==> src/rtl/arm_decode_unit.sv <==
// -----------------------------------------------------------------------------
// arm_decode_unit
//
// Control decode for the single-cycle ARM datapath. The instruction word and
// its condition result are sampled on the rising clock edge and decoded into
// register-file addresses, write enables, operand-path mux selects and
// immediate fields (one cycle of latency). The write-back data for Rd, PC and
// CPSR is formed combinationally from those registered controls and the
// current ALU result, PC and CPSR.
//
// Decoded classes: data processing (immediate, immediate-shift and
// register-shift operand forms) and B/BL. Every other class is a no-op: all
// enables and selects are 0, and the address/immediate fields are still
// extracted from the word.
//
// There is no handshake and no stall: a new instruction may be presented on
// every cycle and its decode appears on the outputs one cycle later.
//
// Ports
//   clk, rst_n                 clock (rising edge), synchronous active-low reset
//   cond_pass                  condition field of inst evaluated true
//   inst                       instruction word
//   rn_out, rm_out, rs_out     register-file read data (not needed here)
//   pc_out                     current PC (instruction address + 8)
//   cpsr_out                   current CPSR
//   alu_out                    ALU result
//   read_rn/rm/rs, write_rd    register-file addresses
//   rd_we, pc_we, cpsr_we      write enables (gated by cond_pass)
//   rd_in, pc_in, cpsr_in      write-back data
//   shiftee_sel                00 rm_out, 01 immed_8, 10 immed_32
//   immed_8_shiftee_in         8-bit immediate
//   immed_32_shiftee_in        32-bit immediate
//   shifter_sel                00 shift_imm, 01 rs_out[7:0], 10 2*rotate_imm
//   rotate_imm_shifter_in      rotate field
//   shift_imm_shifter_in       shift amount
//   barrel_sel                 {rot-imm form, reg shift, shift type[1:0]}
//   alu_sel                    ALU opcode (ARM data-processing encoding)
// -----------------------------------------------------------------------------
module arm_decode_unit (
   input  logic        clk,
   input  logic        rst_n,
   input  logic        cond_pass,
   input  logic [31:0] inst,
   input  logic [31:0] rn_out,
   input  logic [31:0] rm_out,
   input  logic [31:0] rs_out,
   input  logic [31:0] pc_out,
   input  logic [31:0] cpsr_out,
   input  logic [31:0] alu_out,
   output logic [3:0]  read_rn,
   output logic [3:0]  read_rm,
   output logic [3:0]  read_rs,
   output logic [3:0]  write_rd,
   output logic        rd_we,
   output logic        pc_we,
   output logic        cpsr_we,
   output logic [31:0] rd_in,
   output logic [31:0] pc_in,
   output logic [31:0] cpsr_in,
   output logic [1:0]  shiftee_sel,
   output logic [7:0]  immed_8_shiftee_in,
   output logic [31:0] immed_32_shiftee_in,
   output logic [1:0]  shifter_sel,
   output logic [3:0]  rotate_imm_shifter_in,
   output logic [4:0]  shift_imm_shifter_in,
   output logic [3:0]  barrel_sel,
   output logic [3:0]  alu_sel
);

   // Instruction class detection
   logic is_branch;
   logic is_dp_imm;
   logic is_dp_reg;
   logic is_test_op;

   assign is_branch  = (inst[27:25] == 3'b101);
   assign is_dp_imm  = (inst[27:25] == 3'b001);
   // Register-operand data processing; bit7 & bit4 both set is the
   // multiply / extra load-store space, which is treated as a no-op.
   assign is_dp_reg  = (inst[27:25] == 3'b000) && !(inst[7] && inst[4]);
   // TST/TEQ/CMP/CMN are opcodes 8..B: only the flags are written.
   assign is_test_op = (inst[24:23] == 2'b10);

   // Next-state decode
   logic [3:0]  nx_read_rn;
   logic [3:0]  nx_write_rd;
   logic        nx_rd_we;
   logic        nx_pc_we;
   logic        nx_cpsr_we;
   logic        nx_link;
   logic [1:0]  nx_shiftee_sel;
   logic [31:0] nx_immed_32;
   logic [1:0]  nx_shifter_sel;
   logic [4:0]  nx_shift_imm;
   logic [3:0]  nx_barrel_sel;
   logic [3:0]  nx_alu_sel;

   always_comb begin
      nx_read_rn     = inst[19:16];
      nx_write_rd    = inst[15:12];
      nx_rd_we       = 1'b0;
      nx_pc_we       = 1'b0;
      nx_cpsr_we     = 1'b0;
      nx_link        = 1'b0;
      nx_shiftee_sel = 2'b00;
      nx_immed_32    = {24'b0, inst[7:0]};
      nx_shifter_sel = 2'b00;
      nx_shift_imm   = inst[11:7];
      nx_barrel_sel  = 4'b0000;
      nx_alu_sel     = 4'b0000;

      if (is_branch) begin
         // Target = PC + (sign-extended offset << 2), computed by the ALU
         // as rn(=PC) + shiftee(immed_32) LSL 2.
         nx_read_rn     = 4'd15;
         nx_immed_32    = {{8{inst[23]}}, inst[23:0]};
         nx_shiftee_sel = 2'b10;
         nx_shift_imm   = 5'd2;
         nx_alu_sel     = 4'd4;
         nx_pc_we       = 1'b1;
         if (inst[24]) begin
            nx_write_rd = 4'd14;
            nx_rd_we    = 1'b1;
            nx_link     = 1'b1;
         end
      end else if (is_dp_imm || is_dp_reg) begin
         nx_alu_sel = inst[24:21];
         if (is_dp_imm) begin
            nx_shiftee_sel = 2'b01;
            nx_shifter_sel = 2'b10;
            nx_barrel_sel  = 4'b1011;
         end else if (!inst[4]) begin
            nx_barrel_sel  = {2'b00, inst[6:5]};
         end else begin
            nx_shifter_sel = 2'b01;
            nx_barrel_sel  = {2'b01, inst[6:5]};
         end
         if (!is_test_op) begin
            if (inst[15:12] == 4'd15) begin
               nx_pc_we = 1'b1;
            end else begin
               nx_rd_we = 1'b1;
            end
         end
         nx_cpsr_we = inst[20];
      end

      // A failed condition still decodes every field but commits nothing.
      if (!cond_pass) begin
         nx_rd_we   = 1'b0;
         nx_pc_we   = 1'b0;
         nx_cpsr_we = 1'b0;
      end
   end

   // Registered controls
   logic link_q;

   always_ff @(posedge clk) begin
      if (!rst_n) begin
         read_rn               <= 4'd0;
         read_rm               <= 4'd0;
         read_rs               <= 4'd0;
         write_rd              <= 4'd0;
         rd_we                 <= 1'b0;
         pc_we                 <= 1'b0;
         cpsr_we               <= 1'b0;
         link_q                <= 1'b0;
         shiftee_sel           <= 2'b00;
         immed_8_shiftee_in    <= 8'd0;
         immed_32_shiftee_in   <= 32'd0;
         shifter_sel           <= 2'b00;
         rotate_imm_shifter_in <= 4'd0;
         shift_imm_shifter_in  <= 5'd0;
         barrel_sel            <= 4'd0;
         alu_sel               <= 4'd0;
      end else begin
         read_rn               <= nx_read_rn;
         read_rm               <= inst[3:0];
         read_rs               <= inst[11:8];
         write_rd              <= nx_write_rd;
         rd_we                 <= nx_rd_we;
         pc_we                 <= nx_pc_we;
         cpsr_we               <= nx_cpsr_we;
         link_q                <= nx_link;
         shiftee_sel           <= nx_shiftee_sel;
         immed_8_shiftee_in    <= inst[7:0];
         immed_32_shiftee_in   <= nx_immed_32;
         shifter_sel           <= nx_shifter_sel;
         rotate_imm_shifter_in <= inst[11:8];
         shift_imm_shifter_in  <= nx_shift_imm;
         barrel_sel            <= nx_barrel_sel;
         alu_sel               <= nx_alu_sel;
      end
   end

   // Write-back data. pc_out is the instruction address + 8, so the BL
   // return address (next instruction) is pc_out - 4.
   assign rd_in   = link_q ? (pc_out - 32'd4) : alu_out;
   assign pc_in   = alu_out;
   // N and Z from the result; C and V are carried over unchanged.
   assign cpsr_in = {alu_out[31], (alu_out == 32'd0), cpsr_out[29:0]};

   // Register read data and the condition nibble are consumed elsewhere.
   logic unused_inputs;
   assign unused_inputs = ^{rn_out, rm_out, rs_out, cpsr_out[31:30], inst[31:28]};

endmodule

==> config.mk <==
export PLATFORM = ihp-sg13g2
export DESIGN_NAME = arm_decode_unit
export DESIGN_NICKNAME = d
export VERILOG_FILES = /design/src/rtl/arm_decode_unit.sv
export SDC_FILE = /design/constraint.sdc
export NUM_CORES = 1
export LEC_CHECK = 0
export ABC_AREA = 1
export ABC_CLOCK_PERIOD_IN_PS = 1500
export BUFFER_PORTS_ARGS = -buffer_cell sg13g2_buf_4
export CAP_MARGIN = 20
export CORE_ASPECT_RATIO = 1.5
export CORE_MARGIN = 20
export CORE_UTILIZATION = 36
export CTS_BUF_LIST = sg13g2_buf_8 sg13g2_buf_16
export CTS_CLUSTER_SIZE = 4
export DETAILED_ROUTE_END_ITERATION = 8
export PLACE_DENSITY = 0.82
export SLEW_MARGIN = 15
export SYNTH_ARGS = -nofsm -noshare
export SYNTH_HDL_FRONTEND = slang
export SYNTH_SLANG_ARGS = --single-unit
==> constraint.sdc <==
create_clock -name clk -period 1.5 [get_ports clk]
set_input_delay 0.15 -clock clk [delete_from_list [all_inputs] [get_ports clk]]
set_output_delay 0.15 -clock clk [all_outputs]
set_load 0.05 [all_outputs]
==> ihp-sg13g2_excerpts/config.mk <==
# From ihp-sg13g2/config.mk (excerpt)
# A value set with ?= is a default, which the design's own settings replace.
export DONT_USE_CELLS += \
sg13g2_lgcp_1 \
sg13g2_sighold \
sg13g2_slgcp_1 \
sg13g2_dfrbp_2
export MIN_ROUTING_LAYER    ?= Metal2
export MAX_ROUTING_LAYER    ?= Metal5
==> ihp-sg13g2_excerpts/tech.lef <==
# From ihp-sg13g2/lef/sg13g2_tech.lef (excerpt)
LAYER Metal2
  TYPE ROUTING ;
  DIRECTION VERTICAL ;
  PITCH 0.48 ;
  WIDTH 0.20 ;
END Metal2
LAYER Metal3
  TYPE ROUTING ;
  DIRECTION HORIZONTAL ;
  PITCH 0.42 ;
  WIDTH 0.20 ;
END Metal3
LAYER Metal4
  TYPE ROUTING ;
  DIRECTION VERTICAL ;
  PITCH 0.48 ;
  WIDTH 0.20 ;
END Metal4
LAYER Metal5
  TYPE ROUTING ;
  DIRECTION HORIZONTAL ;
  PITCH 0.42 ;
  WIDTH 0.20 ;
END Metal5
# From ihp-sg13g2/lef/sg13g2_stdcell.lef (excerpt)
SITE CoreSite
  CLASS CORE ;
  SIZE 0.48 BY 3.78 ;
END CoreSite
==> ihp-sg13g2_excerpts/setRC.tcl <==
# From ihp-sg13g2/setRC.tcl (excerpt)
# kohm/um and pF/um, for estimates until the routed wires are extracted.
set_layer_rc -layer Metal2 -resistance 2.53519E-03 -capacitance 1.69121E-04
set_layer_rc -layer Metal3 -resistance 1.54329E-03 -capacitance 1.82832E-04
set_layer_rc -layer Metal4 -resistance 6.31424E-04 -capacitance 1.66454E-04
set_layer_rc -layer Metal5 -resistance 6.84051E-04 -capacitance 8.57431E-05
set_wire_rc -signal -resistance 2.07259E-03 -capacitance 1.73072E-04
set_wire_rc -clock -resistance 2.48603E-03 -capacitance 1.44812E-04
==> ihp-sg13g2_excerpts/cells.lib <==
/* An excerpt, not the whole library; the values are those that the flow read. Cells: for some kinds
   of gate, the type with the most instances after synthesis of run 1. Some cells of the worst setup
   path after layout of run 1 are included. Some of that path's arcs have their delay table, with
   only the index points near the path's slews and loads. Of an arc's conditions, only those that
   set its delay on the path are kept. Everything else is left out. */
/* ihp-sg13g2/lib/sg13g2_stdcell_typ_1p20V_25C.lib */
library (sg13g2_stdcell_typ_1p20V_25C) {
  delay_model : table_lookup;
  capacitive_load_unit (1,pf);
  leakage_power_unit : "1pW";
  time_unit : "1ns";
  voltage_unit : "1V";
  nom_temperature : 25;
  nom_voltage : 1.2;
  operating_conditions (sg13g2_stdcell_typ_1p20V_25C) {
    process : 1;
    temperature : 25;
    voltage : 1.2;
  }
  lu_table_template (TIMING_DELAY_7x7ds1) {
    variable_1 : input_net_transition;
    variable_2 : total_output_net_capacitance;
  }
  cell (sg13g2_a22oi_1) {
    area : 10.8486;
    pin (Y) {
      direction : "output";
      function : "!((A1*A2)+(B1*B2))";
      timing () {
        related_pin : "B1";
        timing_sense : negative_unate;
        timing_type : combinational;
        when : "(A1 * !A2)";
        cell_fall (TIMING_DELAY_7x7ds1) {
          index_1 ("0.0966, 0.174");
          index_2 ("0.001, 0.0234");
          values ( \
            "0.0650739, 0.169775", \
            "0.0807496, 0.201356" \
          );
        }
      }
    }
    pin (A1) {
      direction : "input";
      capacitance : 0.00310361;
    }
    pin (A2) {
      direction : "input";
      capacitance : 0.00309569;
    }
    pin (B1) {
      direction : "input";
      capacitance : 0.00303787;
    }
    pin (B2) {
      direction : "input";
      capacitance : 0.00301539;
    }
  }
  cell (sg13g2_buf_1) {
    area : 7.2576;
    cell_leakage_power : 110.317;
    pin (X) {
      direction : "output";
      function : "A";
    }
    pin (A) {
      direction : "input";
      capacitance : 0.00226339;
    }
  }
  cell (sg13g2_buf_2) {
    area : 9.072;
    pin (X) {
      direction : "output";
      function : "A";
      timing () {
        related_pin : "A";
        timing_sense : positive_unate;
        timing_type : combinational;
        cell_rise (TIMING_DELAY_7x7ds1) {
          index_1 ("0.0186, 0.0966, 0.174, 0.3294");
          index_2 ("0.001, 0.0468, 0.078");
          values ( \
            "0.0560683, 0.126202, 0.169967", \
            "0.0935084, 0.164723, 0.20844", \
            "0.117733, 0.190429, 0.234213", \
            "0.152792, 0.229717, 0.272788" \
          );
        }
      }
    }
    pin (A) {
      direction : "input";
      capacitance : 0.00261926;
    }
  }
  cell (sg13g2_dfrbpq_1) {
    area : 48.9888;
    cell_leakage_power : 510.516;
    pin (Q) {
      direction : "output";
      function : "IQ";
    }
    pin (CLK) {
      direction : "input";
      capacitance : 0.00276968;
    }
    pin (D) {
      direction : "input";
      capacitance : 0.00141962;
    }
    pin (RESET_B) {
      direction : "input";
      capacitance : 0.00508666;
    }
    ff (IQ,IQN) {
      clear : "RESET_B'";
      clocked_on : "CLK";
      next_state : "D";
    }
  }
  cell (sg13g2_inv_1) {
    area : 5.4432;
    cell_leakage_power : 63.0032;
    pin (Y) {
      direction : "output";
      function : "!(A)";
    }
    pin (A) {
      direction : "input";
      capacitance : 0.00286745;
    }
  }
  cell (sg13g2_nand2_2) {
    area : 10.8864;
    pin (Y) {
      direction : "output";
      function : "!(A*B)";
      timing () {
        related_pin : "A";
        timing_sense : negative_unate;
        timing_type : combinational;
        cell_fall (TIMING_DELAY_7x7ds1) {
          index_1 ("0.0186, 0.0966");
          index_2 ("0.001, 0.0468");
          values ( \
            "0.027759, 0.128487", \
            "0.0486642, 0.169885" \
          );
        }
      }
    }
    pin (A) {
      direction : "input";
      capacitance : 0.00559162;
    }
    pin (B) {
      direction : "input";
      capacitance : 0.00571313;
    }
  }
  cell (sg13g2_nand4_1) {
    area : 10.8864;
    pin (Y) {
      direction : "output";
      function : "!(A*B*C*D)";
      timing () {
        related_pin : "A";
        timing_sense : negative_unate;
        timing_type : combinational;
        cell_fall (TIMING_DELAY_7x7ds1) {
          index_1 ("0.0186, 0.0966, 0.174, 0.3294");
          index_2 ("0.001, 0.0234, 0.039");
          values ( \
            "0.0571422, 0.23621, 0.358715", \
            "0.0832838, 0.269501, 0.392465", \
            "0.101703, 0.302745, 0.426483", \
            "0.128065, 0.362824, 0.492718" \
          );
        }
      }
    }
    pin (A) {
      direction : "input";
      capacitance : 0.00287103;
    }
    pin (B) {
      direction : "input";
      capacitance : 0.00301034;
    }
    pin (C) {
      direction : "input";
      capacitance : 0.00302907;
    }
    pin (D) {
      direction : "input";
      capacitance : 0.00299934;
    }
  }
  cell (sg13g2_nor2_1) {
    area : 7.2576;
    cell_leakage_power : 82.9235;
    pin (Y) {
      direction : "output";
      function : "!(A+B)";
    }
    pin (A) {
      direction : "input";
      capacitance : 0.00304068;
    }
    pin (B) {
      direction : "input";
      capacitance : 0.00291906;
    }
  }
  cell (sg13g2_nor2_2) {
    area : 10.8864;
    pin (Y) {
      direction : "output";
      function : "!(A+B)";
      timing () {
        related_pin : "B";
        timing_sense : negative_unate;
        timing_type : combinational;
        cell_rise (TIMING_DELAY_7x7ds1) {
          index_1 ("0.0186, 0.0966, 0.174");
          index_2 ("0.001, 0.0234");
          values ( \
            "0.0310609, 0.0993172", \
            "0.0515849, 0.133242", \
            "0.062146, 0.161613" \
          );
        }
      }
    }
    pin (A) {
      direction : "input";
      capacitance : 0.00580332;
    }
    pin (B) {
      direction : "input";
      capacitance : 0.00560432;
    }
  }
  cell (sg13g2_o21ai_1) {
    area : 9.072;
    pin (Y) {
      direction : "output";
      function : "!((A1+A2)*B1)";
      timing () {
        related_pin : "A2";
        timing_sense : negative_unate;
        timing_type : combinational;
        cell_rise (TIMING_DELAY_7x7ds1) {
          index_1 ("0.0186, 0.0966");
          index_2 ("0.001, 0.0234");
          values ( \
            "0.0584838, 0.216364", \
            "0.0878974, 0.251992" \
          );
        }
      }
    }
    pin (A1) {
      direction : "input";
      capacitance : 0.00337155;
    }
    pin (A2) {
      direction : "input";
      capacitance : 0.0033406;
    }
    pin (B1) {
      direction : "input";
      capacitance : 0.00320963;
    }
  }
}
# Use of the excerpt's cells after synthesis of run 1
[synth_cell_usage] cell="buf_1" count=98 area_um2=711.2
[synth_cell_usage] cell="inv_1" count=62 area_um2=337.5
[synth_cell_usage] cell="dfrbpq_1" count=54 area_um2=2645.4
[synth_cell_usage] cell="nor2_1" count=51 area_um2=370.1
[synth_cell_usage] cell="a22oi_1" count=15 area_um2=162.7
[synth_cell_usage] cell="o21ai_1" count=9 area_um2=81.6
[synth_cell_usage] cell="nand4_1" count=5 area_um2=54.4
[synth_cell_usage] cell="nor2_2" count=2 area_um2=21.8
[synth_cell_usage] cell="other types (18)" count=125 area_um2=1170.3
[synth_cell_usage] cell="total" count=421 area_um2=5555.1

# Cell delays on the worst setup path of the routed design of run 1
# Extracted parasitics: loads include the wires, and delays are computed at the effective capacitance, not at the whole load.
[layout_path_start] path_type="input port to output port" input_arrival_ns=0.1500
[layout_arcs] cell="buf_16" pins="A->X" edges="fall->fall" input_wire_delay_ns=0.0003 input_transition_ns=0.0006 output_load_pF=0.0108 cell_delay_ns=0.0563
[layout_arcs] cell="nor2_2" pins="A->Y" edges="fall->rise" input_wire_delay_ns=0.0001 input_transition_ns=0.0175 output_load_pF=0.0088 cell_delay_ns=0.0623
[layout_arcs] cell="nand4_1" pins="A->Y" edges="rise->fall" input_wire_delay_ns=0.0001 input_transition_ns=0.0526 output_load_pF=0.0042 cell_delay_ns=0.0949
[layout_arcs] cell="buf_2" pins="A->X" edges="fall->fall" input_wire_delay_ns=0.0001 input_transition_ns=0.0868 output_load_pF=0.0203 cell_delay_ns=0.1189
[layout_arcs] cell="nor3_2" pins="C->Y" edges="fall->rise" input_wire_delay_ns=0.0007 input_transition_ns=0.0445 output_load_pF=0.0099 cell_delay_ns=0.0946
[layout_arcs] cell="nand4_1" pins="A->Y" edges="rise->fall" input_wire_delay_ns=0.0002 input_transition_ns=0.0977 output_load_pF=0.0038 cell_delay_ns=0.1073
[layout_arcs] cell="buf_2" pins="A->X" edges="fall->fall" input_wire_delay_ns=0.0000 input_transition_ns=0.0993 output_load_pF=0.0152 cell_delay_ns=0.1176
[layout_arcs] cell="buf_1" pins="A->X" edges="fall->fall" input_wire_delay_ns=0.0001 input_transition_ns=0.0372 output_load_pF=0.0068 cell_delay_ns=0.0748
[layout_arcs] cell="nor2_2" pins="B->Y" edges="fall->rise" input_wire_delay_ns=0.0000 input_transition_ns=0.0306 output_load_pF=0.0168 cell_delay_ns=0.0836
[layout_arcs] cell="buf_2" pins="A->X" edges="rise->rise" input_wire_delay_ns=0.0001 input_transition_ns=0.0996 output_load_pF=0.0187 cell_delay_ns=0.1218
[layout_arcs] cell="nand2_2" pins="A->Y" edges="rise->fall" input_wire_delay_ns=0.0002 input_transition_ns=0.0502 output_load_pF=0.0144 cell_delay_ns=0.0681
[layout_arcs] cell="o21ai_1" pins="A2->Y" edges="fall->rise" input_wire_delay_ns=0.0002 input_transition_ns=0.0766 output_load_pF=0.0058 cell_delay_ns=0.1155
[layout_arcs] cell="a22oi_1" pins="B1->Y" edges="rise->fall" input_wire_delay_ns=0.0001 input_transition_ns=0.0978 output_load_pF=0.0060 cell_delay_ns=0.0889
[layout_arcs] cell="buf_4" pins="A->X" edges="fall->fall" input_wire_delay_ns=0.0001 input_transition_ns=0.0814 output_load_pF=0.0560 cell_delay_ns=0.1302
[layout_capture] arrival_ns=1.4887 required_ns=1.3500 path_slack_ns=-0.1387

==> results of run 1 <==
[per-layer routing]
metal | up-vias | routed length (um)
Metal5 | - | 0
Metal4 | 0 | 433
Metal3 | 92 | 9570
Metal2 | 1527 | 9390
Metal1 | 1771 | -
[repair_timing]
item                       in CTS  in global routing
setup endpoints to repair      22                 22
pin swaps                       9                  8
cloned                          0                  0
setup buffers                   4                  7
hold buffers                    0                  0
gates resized for setup        22                 23
[cells in the mapped netlist (5+ instances only)]
library cell	instances
buf_1	98
a21oi_1	30
nand2_1	42
dfrbpq_1	54
a21o_1	6
nor2_1	51
nand2b_1	8
inv_1	62
o21ai_1	9
nor4_1	14
a22oi_1	15
nand4_1	5
[power by group through the flow]
| stage | sequential [mW] | clock, mW | combinational [mW] |
|---|---|---|---|
| final | 2.02 | 0.762 | 0.859 |
| after global placement | 2.03 | 0 | 0.809 |
| after CTS | 2.02 | 0.788 | 0.844 |
| after floorplan | 2.11 | 0 | 0.426 |
| after global routing | 2.02 | 0.830 | 0.898 |
| after detailed placement | 2.04 | 0 | 0.820 |
[cell usage in the layout, fill, tap and decap left out, drive strengths merged, types with 5 or more instances in the layout]
master | netlist | layout
a21o | 6 | 6
a21oi | 30 | 30
a22oi | 15 | 15
buf | 99 | 305
dfrbpq | 54 | 54
inv | 63 | 65
nand2 | 42 | 42
nand2b | 9 | 9
nand4 | 5 | 5
nor2 | 53 | 53
nor3 | 6 | 6
nor4 | 14 | 14
o21ai | 9 | 9
tiehi | 1 | 54
[sequential cells by signal, summed over array words and instances, names as in the netlist]
register               count
alu_sel                    4
link_q                     1
immed_32_shiftee_in       21
read_rm                    3
shift_imm_shifter_in       5
shifter_sel                1
barrel_sel                 2
write_rd                   4
shiftee_sel                2
rd_we                      1
cpsr_we                    1
read_rn                    4
pc_we                      1
rotate_imm_shifter_in      4
[final timing paths]
kind       from              to  slack [ns]
max   pc_out[2]       rd_in[29]       -0.14
min    inst[25]  shifter_sel[0]        0.12
[critical path: stages]
cell and delay (ns):
buf_16 0.06, nor2_2 0.06, nand4_1 0.09, buf_2 0.12, nor3_2 0.09, nand4_1 0.11, buf_2 0.12, buf_1 0.07
nor2_2 0.08, buf_2 0.12, nand2_2 0.07, o21ai_1 0.12, a22oi_1 0.09, buf_4 0.13
[cell families after synthesis]
logic type | synth area share, %
other cells | 0.131
buf+inv | 19.3
compound gates | 10.7
flops | 47.6
mux | 0.653
simple gates | 20.6
xor+xnor | 1.05
[final cells by class]
cell class	count	area, um^2
fill	754	5190
multi-input combinational	204	1940
clock buffer	9	212
sequential	54	2650
clock inverter	2	10.9
inverter	63	365
timing repair buffer	296	4100
tie	54	392
==> summary.txt, run 1 <==
Die
  • Die area: 0.0272 mm^2
  • Die Width: between 100 and 150 um
  • Die Ht: a little under 200 um
  • Tapcell count: 0
  • I/O pin cnt: a little over 400
  • Starting density of the core: approximately 37%
  • Row Count: 39
  • Core Footprint: approximately 0.015 mm^2

Cells and area
  • # nets final: 909
  • Antenna diodes: 0
  • Area grow syn2layout: 74.0%
  • Final Core Density: between 60% and 70%
  • Fin area: between 0.009 and 0.01 mm^2
  • Layout cell share with drive strength beyond 1: between 40% and 50%
  • Non-Filler Instances: between 600 and 700

CTS
  • CTS max path bufs: 2
  • Htree depth: 3
  • Total CTS buffers: 9
  • Clock transition at path regs: ~0.03 ns
  • CTS root buffer: buf_8
  • Clock Sinks: 54
  • CTS tree: built

Yosys
  • Dominant cell type by area after synthesis: dfrbpq_1
  • Mapped Cells: 421
  • FF+latch count, synth: 54
  • Synth area leaders: dfrbpq_1 (48%), buf_1 (13%), nor2_1 (6.7%)
  • Synth unique cells: 26
  • Syn avg cell area: 13.2 um^2
  • Synth top area share: 47.6%
  • Post-synth top flop: dfrbpq_1
  • Netlist Area Pre-Place: 0.00556 mm^2
  • Sequential-to-total area share from yosys stat: ~48%
  • Yosys warns: 1

Pwr
  • Clock network fraction of total power: about a fifth
  • Tot Pwr: roughly 3.6 mW
  • Seq pwr share: between 50 and 60%
  • PwrDens: approximately 380 mW/mm^2
  • Worst VDD drop: approximately 2600 uV
  • P_sw: ~0.83 mW
  • Switching Fraction: a little under a quarter
  • Pleak: 416 nW
  • Pint: around 2.8 mW
  • Gate power share: between 20% and 30%

Timing
  • Final min period: 1.64 ns
  • Final slew viol count: 0
  • Worst-margin pin slew: approximately 0.37 ns
  • RSZ-0062 raised after global routing: yes
  • Slew margin rel.: between 80 and 90%
  • Finish-stage setup viols: 21
  • Worst hold slack: between 0.1 and 0.15 ns
  • Fin crit share: 109%
  • Post-route worst setup slack: -0.139 ns
  • Peak Freq: between 600 and 700 MHz
  • Setup TNS: -1.64 ns
  • Max-fanout violation count: 0
  • Final hold vios: 0

Setup path
  • Crit path kind: input port to output pin
  • Worst Path Max Fanout: 3
  • Startpoint types: input port
  • CP endpoint kind: output pin
  • Arrival time worst endpoint: 1.49 ns
  • Worst Path Required: 1.35 ns

Outcome
  • Run status: finished with violations
  • Violated checks: negative setup slack

Routing
  • Avg Vias per Cell: roughly 5
  • Wire per inst: ~28 um
  • Number of DRC markers in iteration 0: roughly 170
  • Drt pass-1 iters: 4
  • Antenna-violating nets left: 0
  • Vias: between 3k and 4k
  • WL final: 19.4 mm
  • DR DRC count: 0

Job
  • MaxCap Viol Count: 0

Placed design
  • Final Wtd Congestion: 0.633
  • Final HPWL DP: about 17 mm
  • Setup WS pre-CTS: -0.154 ns
  • Placed Instances: around 660
  • Placed cell areas: around 0.0091 mm^2
  • Port bufs: 240

Global route
  • Remaining Overflow, GRT: 0
  • Metal3 Usage GRT: around 16%
  • Vias in the first global route: 3,360
  • Pin count of the biggest net entering global routing: 9
  • GRT Metal4 Usage: 0%
  • First-pass GRT wire length: approximately 27 mm
  • GRT busiest layer: Metal2
  • Gr usage total: 9.34%
  • Metal2 usage: between 20% and 30%
  • Initial antenna violation count: 0

Min path
  • Worst Hold Path Cells: 2
  • HP Class: input port to flop
Note: power is estimated with default switching activity, not from simulation.
==> run 2: changes to the inputs <==
--- a/config.mk
+++ b/config.mk
@@ -6,16 +6,16 @@
 export NUM_CORES = 1
 export LEC_CHECK = 0
 export ABC_AREA = 1
-export ABC_CLOCK_PERIOD_IN_PS = 1500
+export ABC_CLOCK_PERIOD_IN_PS = 2100
 export BUFFER_PORTS_ARGS = -buffer_cell sg13g2_buf_4
 export CAP_MARGIN = 20
 export CORE_ASPECT_RATIO = 1.5
 export CORE_MARGIN = 20
-export CORE_UTILIZATION = 36
+export CORE_UTILIZATION = 39
 export CTS_BUF_LIST = sg13g2_buf_8 sg13g2_buf_16
 export CTS_CLUSTER_SIZE = 4
 export DETAILED_ROUTE_END_ITERATION = 8
-export PLACE_DENSITY = 0.82
+export PLACE_DENSITY = 0.88
 export SLEW_MARGIN = 15
 export SYNTH_ARGS = -nofsm -noshare
 export SYNTH_HDL_FRONTEND = slang
==> constraint.sdc (replaced) <==
create_clock -name clk -period 2.1 [get_ports clk]
set_input_delay 0.21 -clock clk [delete_from_list [all_inputs] [get_ports clk]]
set_output_delay 0.21 -clock clk [all_outputs]
set_load 0.05 [all_outputs]
==> summary.txt, run 2 (synthesized netlist as in run 1, its figures left out) <==
Placed design
  • Placed Instances: around 640
  • Final Wtd Congestion: just under 0.7
  • Setup WS pre-CTS: 0.165 ns
  • Final HPWL DP: approximately 17 mm
  • Placed cell areas: between 0.008 and 0.009 mm^2
  • Port bufs: 240

Cells and area
  • Biggest registers after layout: immed_32_shiftee_in x21, shift_imm_shifter_in x5
  • Non-Filler Instances: 647
  • Antenna diodes: 0
  • Area grow syn2layout: 63.4%
  • Layout cell share with drive strength beyond 1: between 30% and 40%
  • # nets final: 874
  • Register name with the most flops: immed_32_shiftee_in
  • Most frequent cells in the layout: buf_4 (240), inv_1 (64), dfrbpq_1 (54), tiehi (54), nor2_1 (51)
  • Final Core Density: between 60% and 70%
  • Filler instances: 655
  • Fin area: ~0.009 mm^2
  • Max reg flops: 21
  • Most common cell after layout, fill and taps aside: buf_4

Timing
  • Peak Freq: 509 MHz
  • Worst hold slack: 0.183 ns
  • RSZ-0062 raised after global routing: no
  • Post-route worst setup slack: 0.135 ns
  • Final min period: ~2 ns
  • Worst-margin pin slew: roughly 0.32 ns
  • Final slew viol count: 0
  • Setup TNS: 0 ns
  • Max-fanout violation count: 0
  • Finish-stage setup viols: 0
  • Fin crit share: 93.6%
  • Slew margin rel.: between 80% and 90%
  • Final hold vios: 0

Global route
  • First-pass GRT wire length: about 27 mm
  • Vias in the first global route: around 3.2k
  • Initial antenna violation count: 0
  • Pin count of the biggest net entering global routing: 9
  • Remaining Overflow, GRT: 0
  • Gr usage total: ~10%

Routing
  • Metal3 wire length: around 9.7 mm
  • WL final: between 15 and 20 mm
  • Number of DRC markers in iteration 0: ~260
  • Wl on Metal2: between 8 and 9 mm
  • Drt pass-1 iters: 4
  • Vias: roughly 3.3k
  • Antenna-violating nets left: 0
  • WL Metal4: 669 um
  • DR DRC count: 0
  • Avg Vias per Cell: 5.09
  • Wire per inst: ~30 um

Die
  • Die area: approximately 0.026 mm^2
  • Die Ht: roughly 190 um
  • Row Count: 37
  • Die Width: 137 um
  • I/O pin cnt: 403
  • Starting density of the core: about two fifths
  • Core Footprint: 0.0136 mm^2
  • Tapcell count: 0

Pwr
  • PwrDens: between 200 and 300 mW/mm^2
  • Worst VDD drop: 4050 uV
  • Pleak: between 300 and 400 nW
  • Tot Pwr: approximately 2.6 mW

CTS
  • Clock Sinks: 54
  • CTS tree: built
  • Clock transition at path regs: approximately 0.03 ns
  • CTS root buffer: buf_8
  • CTS resizes: 0
  • CTS Hold Bufs: 0
  • Total CTS buffers: 9
  • Post-CTS setup buffers: 0
  • CTS max path bufs: 2
  • Htree depth: 3

Min path
  • Worst Hold Path Cells: 2
  • HP Class: input port to flop
  • Hold EP: shifter_sel[0]
  • Hold_sp: inst[25]

Setup path
  • CP endpoint kind: output pin
  • Worst Path Max Fanout: 4
  • Startpoint types: input port
  • Crit path kind: input port to output pin
  • Arrival time worst endpoint: about 1.8 ns
  • Worst Path Required: approximately 1.9 ns

Job
  • MaxCap Viol Count: 0

Outcome
  • Run status: finished, final reports clean
## run 2: changes by cell type in the layout (fill, tap and decap cells not counted), sizes merged
cell,before,now
buf,305,270
## run 2: cell type report
cell class,count,area (um^2),area share [%]
sequential,54,2650,29.1
tie,54,392,4.32
multi-input combinational,204,1830,20.2
clock buffer,9,212,2.34
clock inverter,2,10.9,0.120
inverter,63,345,3.80
timing repair buffer,261,3640,40.1
## run 2: worst max-delay path by stage
stage                         start         to  slack, ns
after CTS                 pc_out[2]  rd_in[12]       0.16
after global routing      pc_out[2]  rd_in[12]       0.04
final                     pc_out[2]  rd_in[12]       0.13
after floorplan           pc_out[2]  rd_in[18]       0.32
after detailed placement  pc_out[2]  rd_in[12]       0.16
after global placement    pc_out[2]  rd_in[12]       0.22
## run 2: report_power, final
group | total [mW] | switching, mW | internal, mW
Combinational | 0.586 | 0.354 | 0.232
Sequential | 1.44 | 0.0115 | 1.43
Clock | 0.546 | 0.228 | 0.318
## run 2: critical path, cell delays in order
cell	delay, ns
buf_4	0.07
nor2_2	0.07
nand4_1	0.22
nor2_1	0.13
nand2b_1	0.10
nor2_1	0.17
inv_1	0.10
nor2_1	0.11
nand2b_1	0.12
or2_1	0.13
and2_1	0.07
a22oi_1	0.09
buf_4	0.16
## run 2: metal layers
layer / track usage (%) / up-vias / share of wire (%)
Metal5: 0 / - / 0
Metal4: 0.243 / 0 / 3.5
Metal3: 16.9 / 95 / 50
Metal2: 24.3 / 1504 / 46
Metal1: - / 1693 / -
==> run 3: changes to the inputs <==
--- a/config.mk
+++ b/config.mk
@@ -13,9 +13,9 @@
 export CORE_MARGIN = 20
 export CORE_UTILIZATION = 39
 export CTS_BUF_LIST = sg13g2_buf_8 sg13g2_buf_16
-export CTS_CLUSTER_SIZE = 4
 export DETAILED_ROUTE_END_ITERATION = 8
 export PLACE_DENSITY = 0.88
+export REMOVE_ABC_BUFFERS = 1
 export SLEW_MARGIN = 15
 export SYNTH_ARGS = -nofsm -noshare
 export SYNTH_HDL_FRONTEND = slang
==> constraint.sdc (replaced) <==
create_clock -name clk -period 2.1 [get_ports clk]
set_input_delay 0.21 -clock clk [delete_from_list [all_inputs] [get_ports clk]]
set_output_delay 0.21 -clock clk [all_outputs]
set_load 0.01 [all_outputs]
==> summary.txt, run 3 (synthesized netlist as in run 1, its figures left out) <==
Routing
  • Number of DRC markers in iteration 0: approximately 240
  • Antenna-violating nets left: 0
  • DR DRC count: 0
  • WL final: 19.5 mm
  • Metal3 wire length: 9.84 mm
  • Avg Vias per Cell: 5.05
  • WL Metal4: just under 500 um
  • Wl on Metal2: around 9.1 mm
  • Vias: ~3.3k
  • Wire per inst: about 30 um
  • Drt pass-1 iters: 4

Die
  • Row Count: 37
  • Starting density of the core: 41.0%
  • I/O pin cnt: slightly above 400
  • Die area: 0.0256 mm^2
  • Tapcell count: 0
  • Die Ht: about 190 um
  • Die Width: 137 um
  • Core Footprint: approximately 0.014 mm^2

Global route
  • Initial antenna violation count: 0
  • Pin count of the biggest net entering global routing: 9
  • Vias in the first global route: 3,272
  • Remaining Overflow, GRT: 0
  • Gr usage total: between 10% and 20%
  • First-pass GRT wire length: 27.7 mm

Cells and area
  • # nets final: 871
  • Most frequent cells in the layout: buf_4 (240), inv_1 (64), dfrbpq_1 (54), tiehi (54), nor2_1 (51)
  • Layout cell share with drive strength beyond 1: 39.9%
  • Biggest registers after layout: immed_32_shiftee_in x21, shift_imm_shifter_in x5
  • Area grow syn2layout: 63.0%
  • Max reg flops: 21
  • Final Core Density: between 60% and 70%
  • Most common cell after layout, fill and taps aside: buf_4
  • Antenna diodes: 0
  • Register name with the most flops: immed_32_shiftee_in

Placed design
  • Final Wtd Congestion: 0.686
  • Port bufs: 240
  • Final HPWL DP: between 15 and 20 mm

Timing
  • Final slew viol count: 0
  • Peak Freq: slightly above 500 MHz
  • Slew margin rel.: between 80% and 90%
  • Fin crit share: roughly nine tenths
  • Final hold vios: 0
  • Worst-margin pin slew: between 0.3 and 0.4 ns
  • Finish-stage setup viols: 0
  • Final min period: ~1.9 ns
  • Max-fanout violation count: 0
  • Setup TNS: 0 ns
  • Worst hold slack: approximately 0.18 ns

Setup path
  • Worst Path Required: roughly 1.9 ns
  • Startpoint types: input port
  • CP endpoint kind: output pin
  • Crit path kind: input port to output pin
  • Worst Path Max Fanout: 4
  • Arrival time worst endpoint: 1.72 ns

Min path
  • Worst Hold Path Cells: 3
  • Hold EP: read_rm[0]
  • Hold_sp: inst[0]
  • HP Class: input port to flop

CTS
  • Htree depth: 3
  • CTS tree: built
  • CTS Hold Bufs: 0
  • Clock Sinks: 54
  • Total CTS buffers: 9
  • CTS root buffer: buf_8
  • Clock transition at path regs: around 0.03 ns
  • CTS max path bufs: 2

Pwr
  • Pleak: 365 nW
  • Tot Pwr: roughly 2.4 mW
  • PwrDens: ~260 mW/mm^2
  • Worst VDD drop: between 4000 and 5000 uV

Outcome
  • Run status: finished, final reports clean

Job
  • MaxCap Viol Count: 0
run 3: cell count changes in the layout (fill, tap and decap cells not counted), sizes merged:
cell	delta
buf	-3
run 3: critical path, cell delays in order:
cell and delay, ns:
buf_4 0.06, nor2_2 0.12, nand4_1 0.15, buf_2 0.12, buf_1 0.08, nor3_2 0.08, nand4_1 0.09, buf_1 0.15
inv_2 0.07, nand2_1 0.09, nor2_1 0.11, inv_1 0.07, o21ai_1 0.13, a21oi_1 0.09, buf_4 0.09
run 3: layout make-up:
class,instances,area (um^2)
Inverter,63,345
Clock inverter,2,10.9
Multi-Input combinational cell,204,1830
Sequential cell,54,2650
Tie cell,54,392
Timing Repair Buffer,258,3620
Clock buffer,9,212
Fill cell,665,4510
run 3: per-stage QoR:
| stage | setup WS, ns | instances | cell area, um^2 |
|---|---|---|---|
| after floorplan | 0.542 | 375 | 5210 |
| after global placement | 0.219 | 631 | 8820 |
| after detailed placement | 0.153 | 631 | 8820 |
| after CTS | 0.144 | 642 | 9040 |
| after global routing | -0.00860 | 644 | 9060 |
| final | 0.172 | 644 | 9060 |
run 3: where the power goes:
part           total, mW  switching (mW)  internal [mW]
Clock              0.548           0.230          0.318
Sequential          1.44          0.0108           1.43
Combinational      0.400           0.173          0.227
Total               2.39           0.413           1.98
run 3: worst max-delay path by stage:
stage / from / to / slack (ns) / depth (start not counted)
2_1_floorplan: pc_out[2] / rd_in[31] / 0.54 / 9
3_3_place_gp: pc_out[2] / rd_in[12] / 0.22 / 13
3_5_place_dp: pc_out[2] / rd_in[12] / 0.15 / 13
4_1_cts: pc_out[2] / rd_in[12] / 0.14 / 13
5_1_grt: pc_out[2] / rd_in[12] / -0.009 / 14
6_report: pc_out[2] / rd_in[19] / 0.17 / 15
run 3: per-layer routing:
layer | vias to the layer above | global-route usage [%] | share of wire [%]
Metal5 | - | 0.138 | 0.35
Metal4 | 2 | 0.468 | 2.5
Metal3 | 83 | 17.4 | 50
Metal2 | 1474 | 24.6 | 47
Metal1 | 1692 | - | -
run 3: what timing repair did:
| action | 4_1_cts | 5_1_grt |
|---|---|---|
| setup endpoints to repair | 0 | 3 |
| setup buffers | 0 | 2 |
| resized for setup | 0 | 0 |
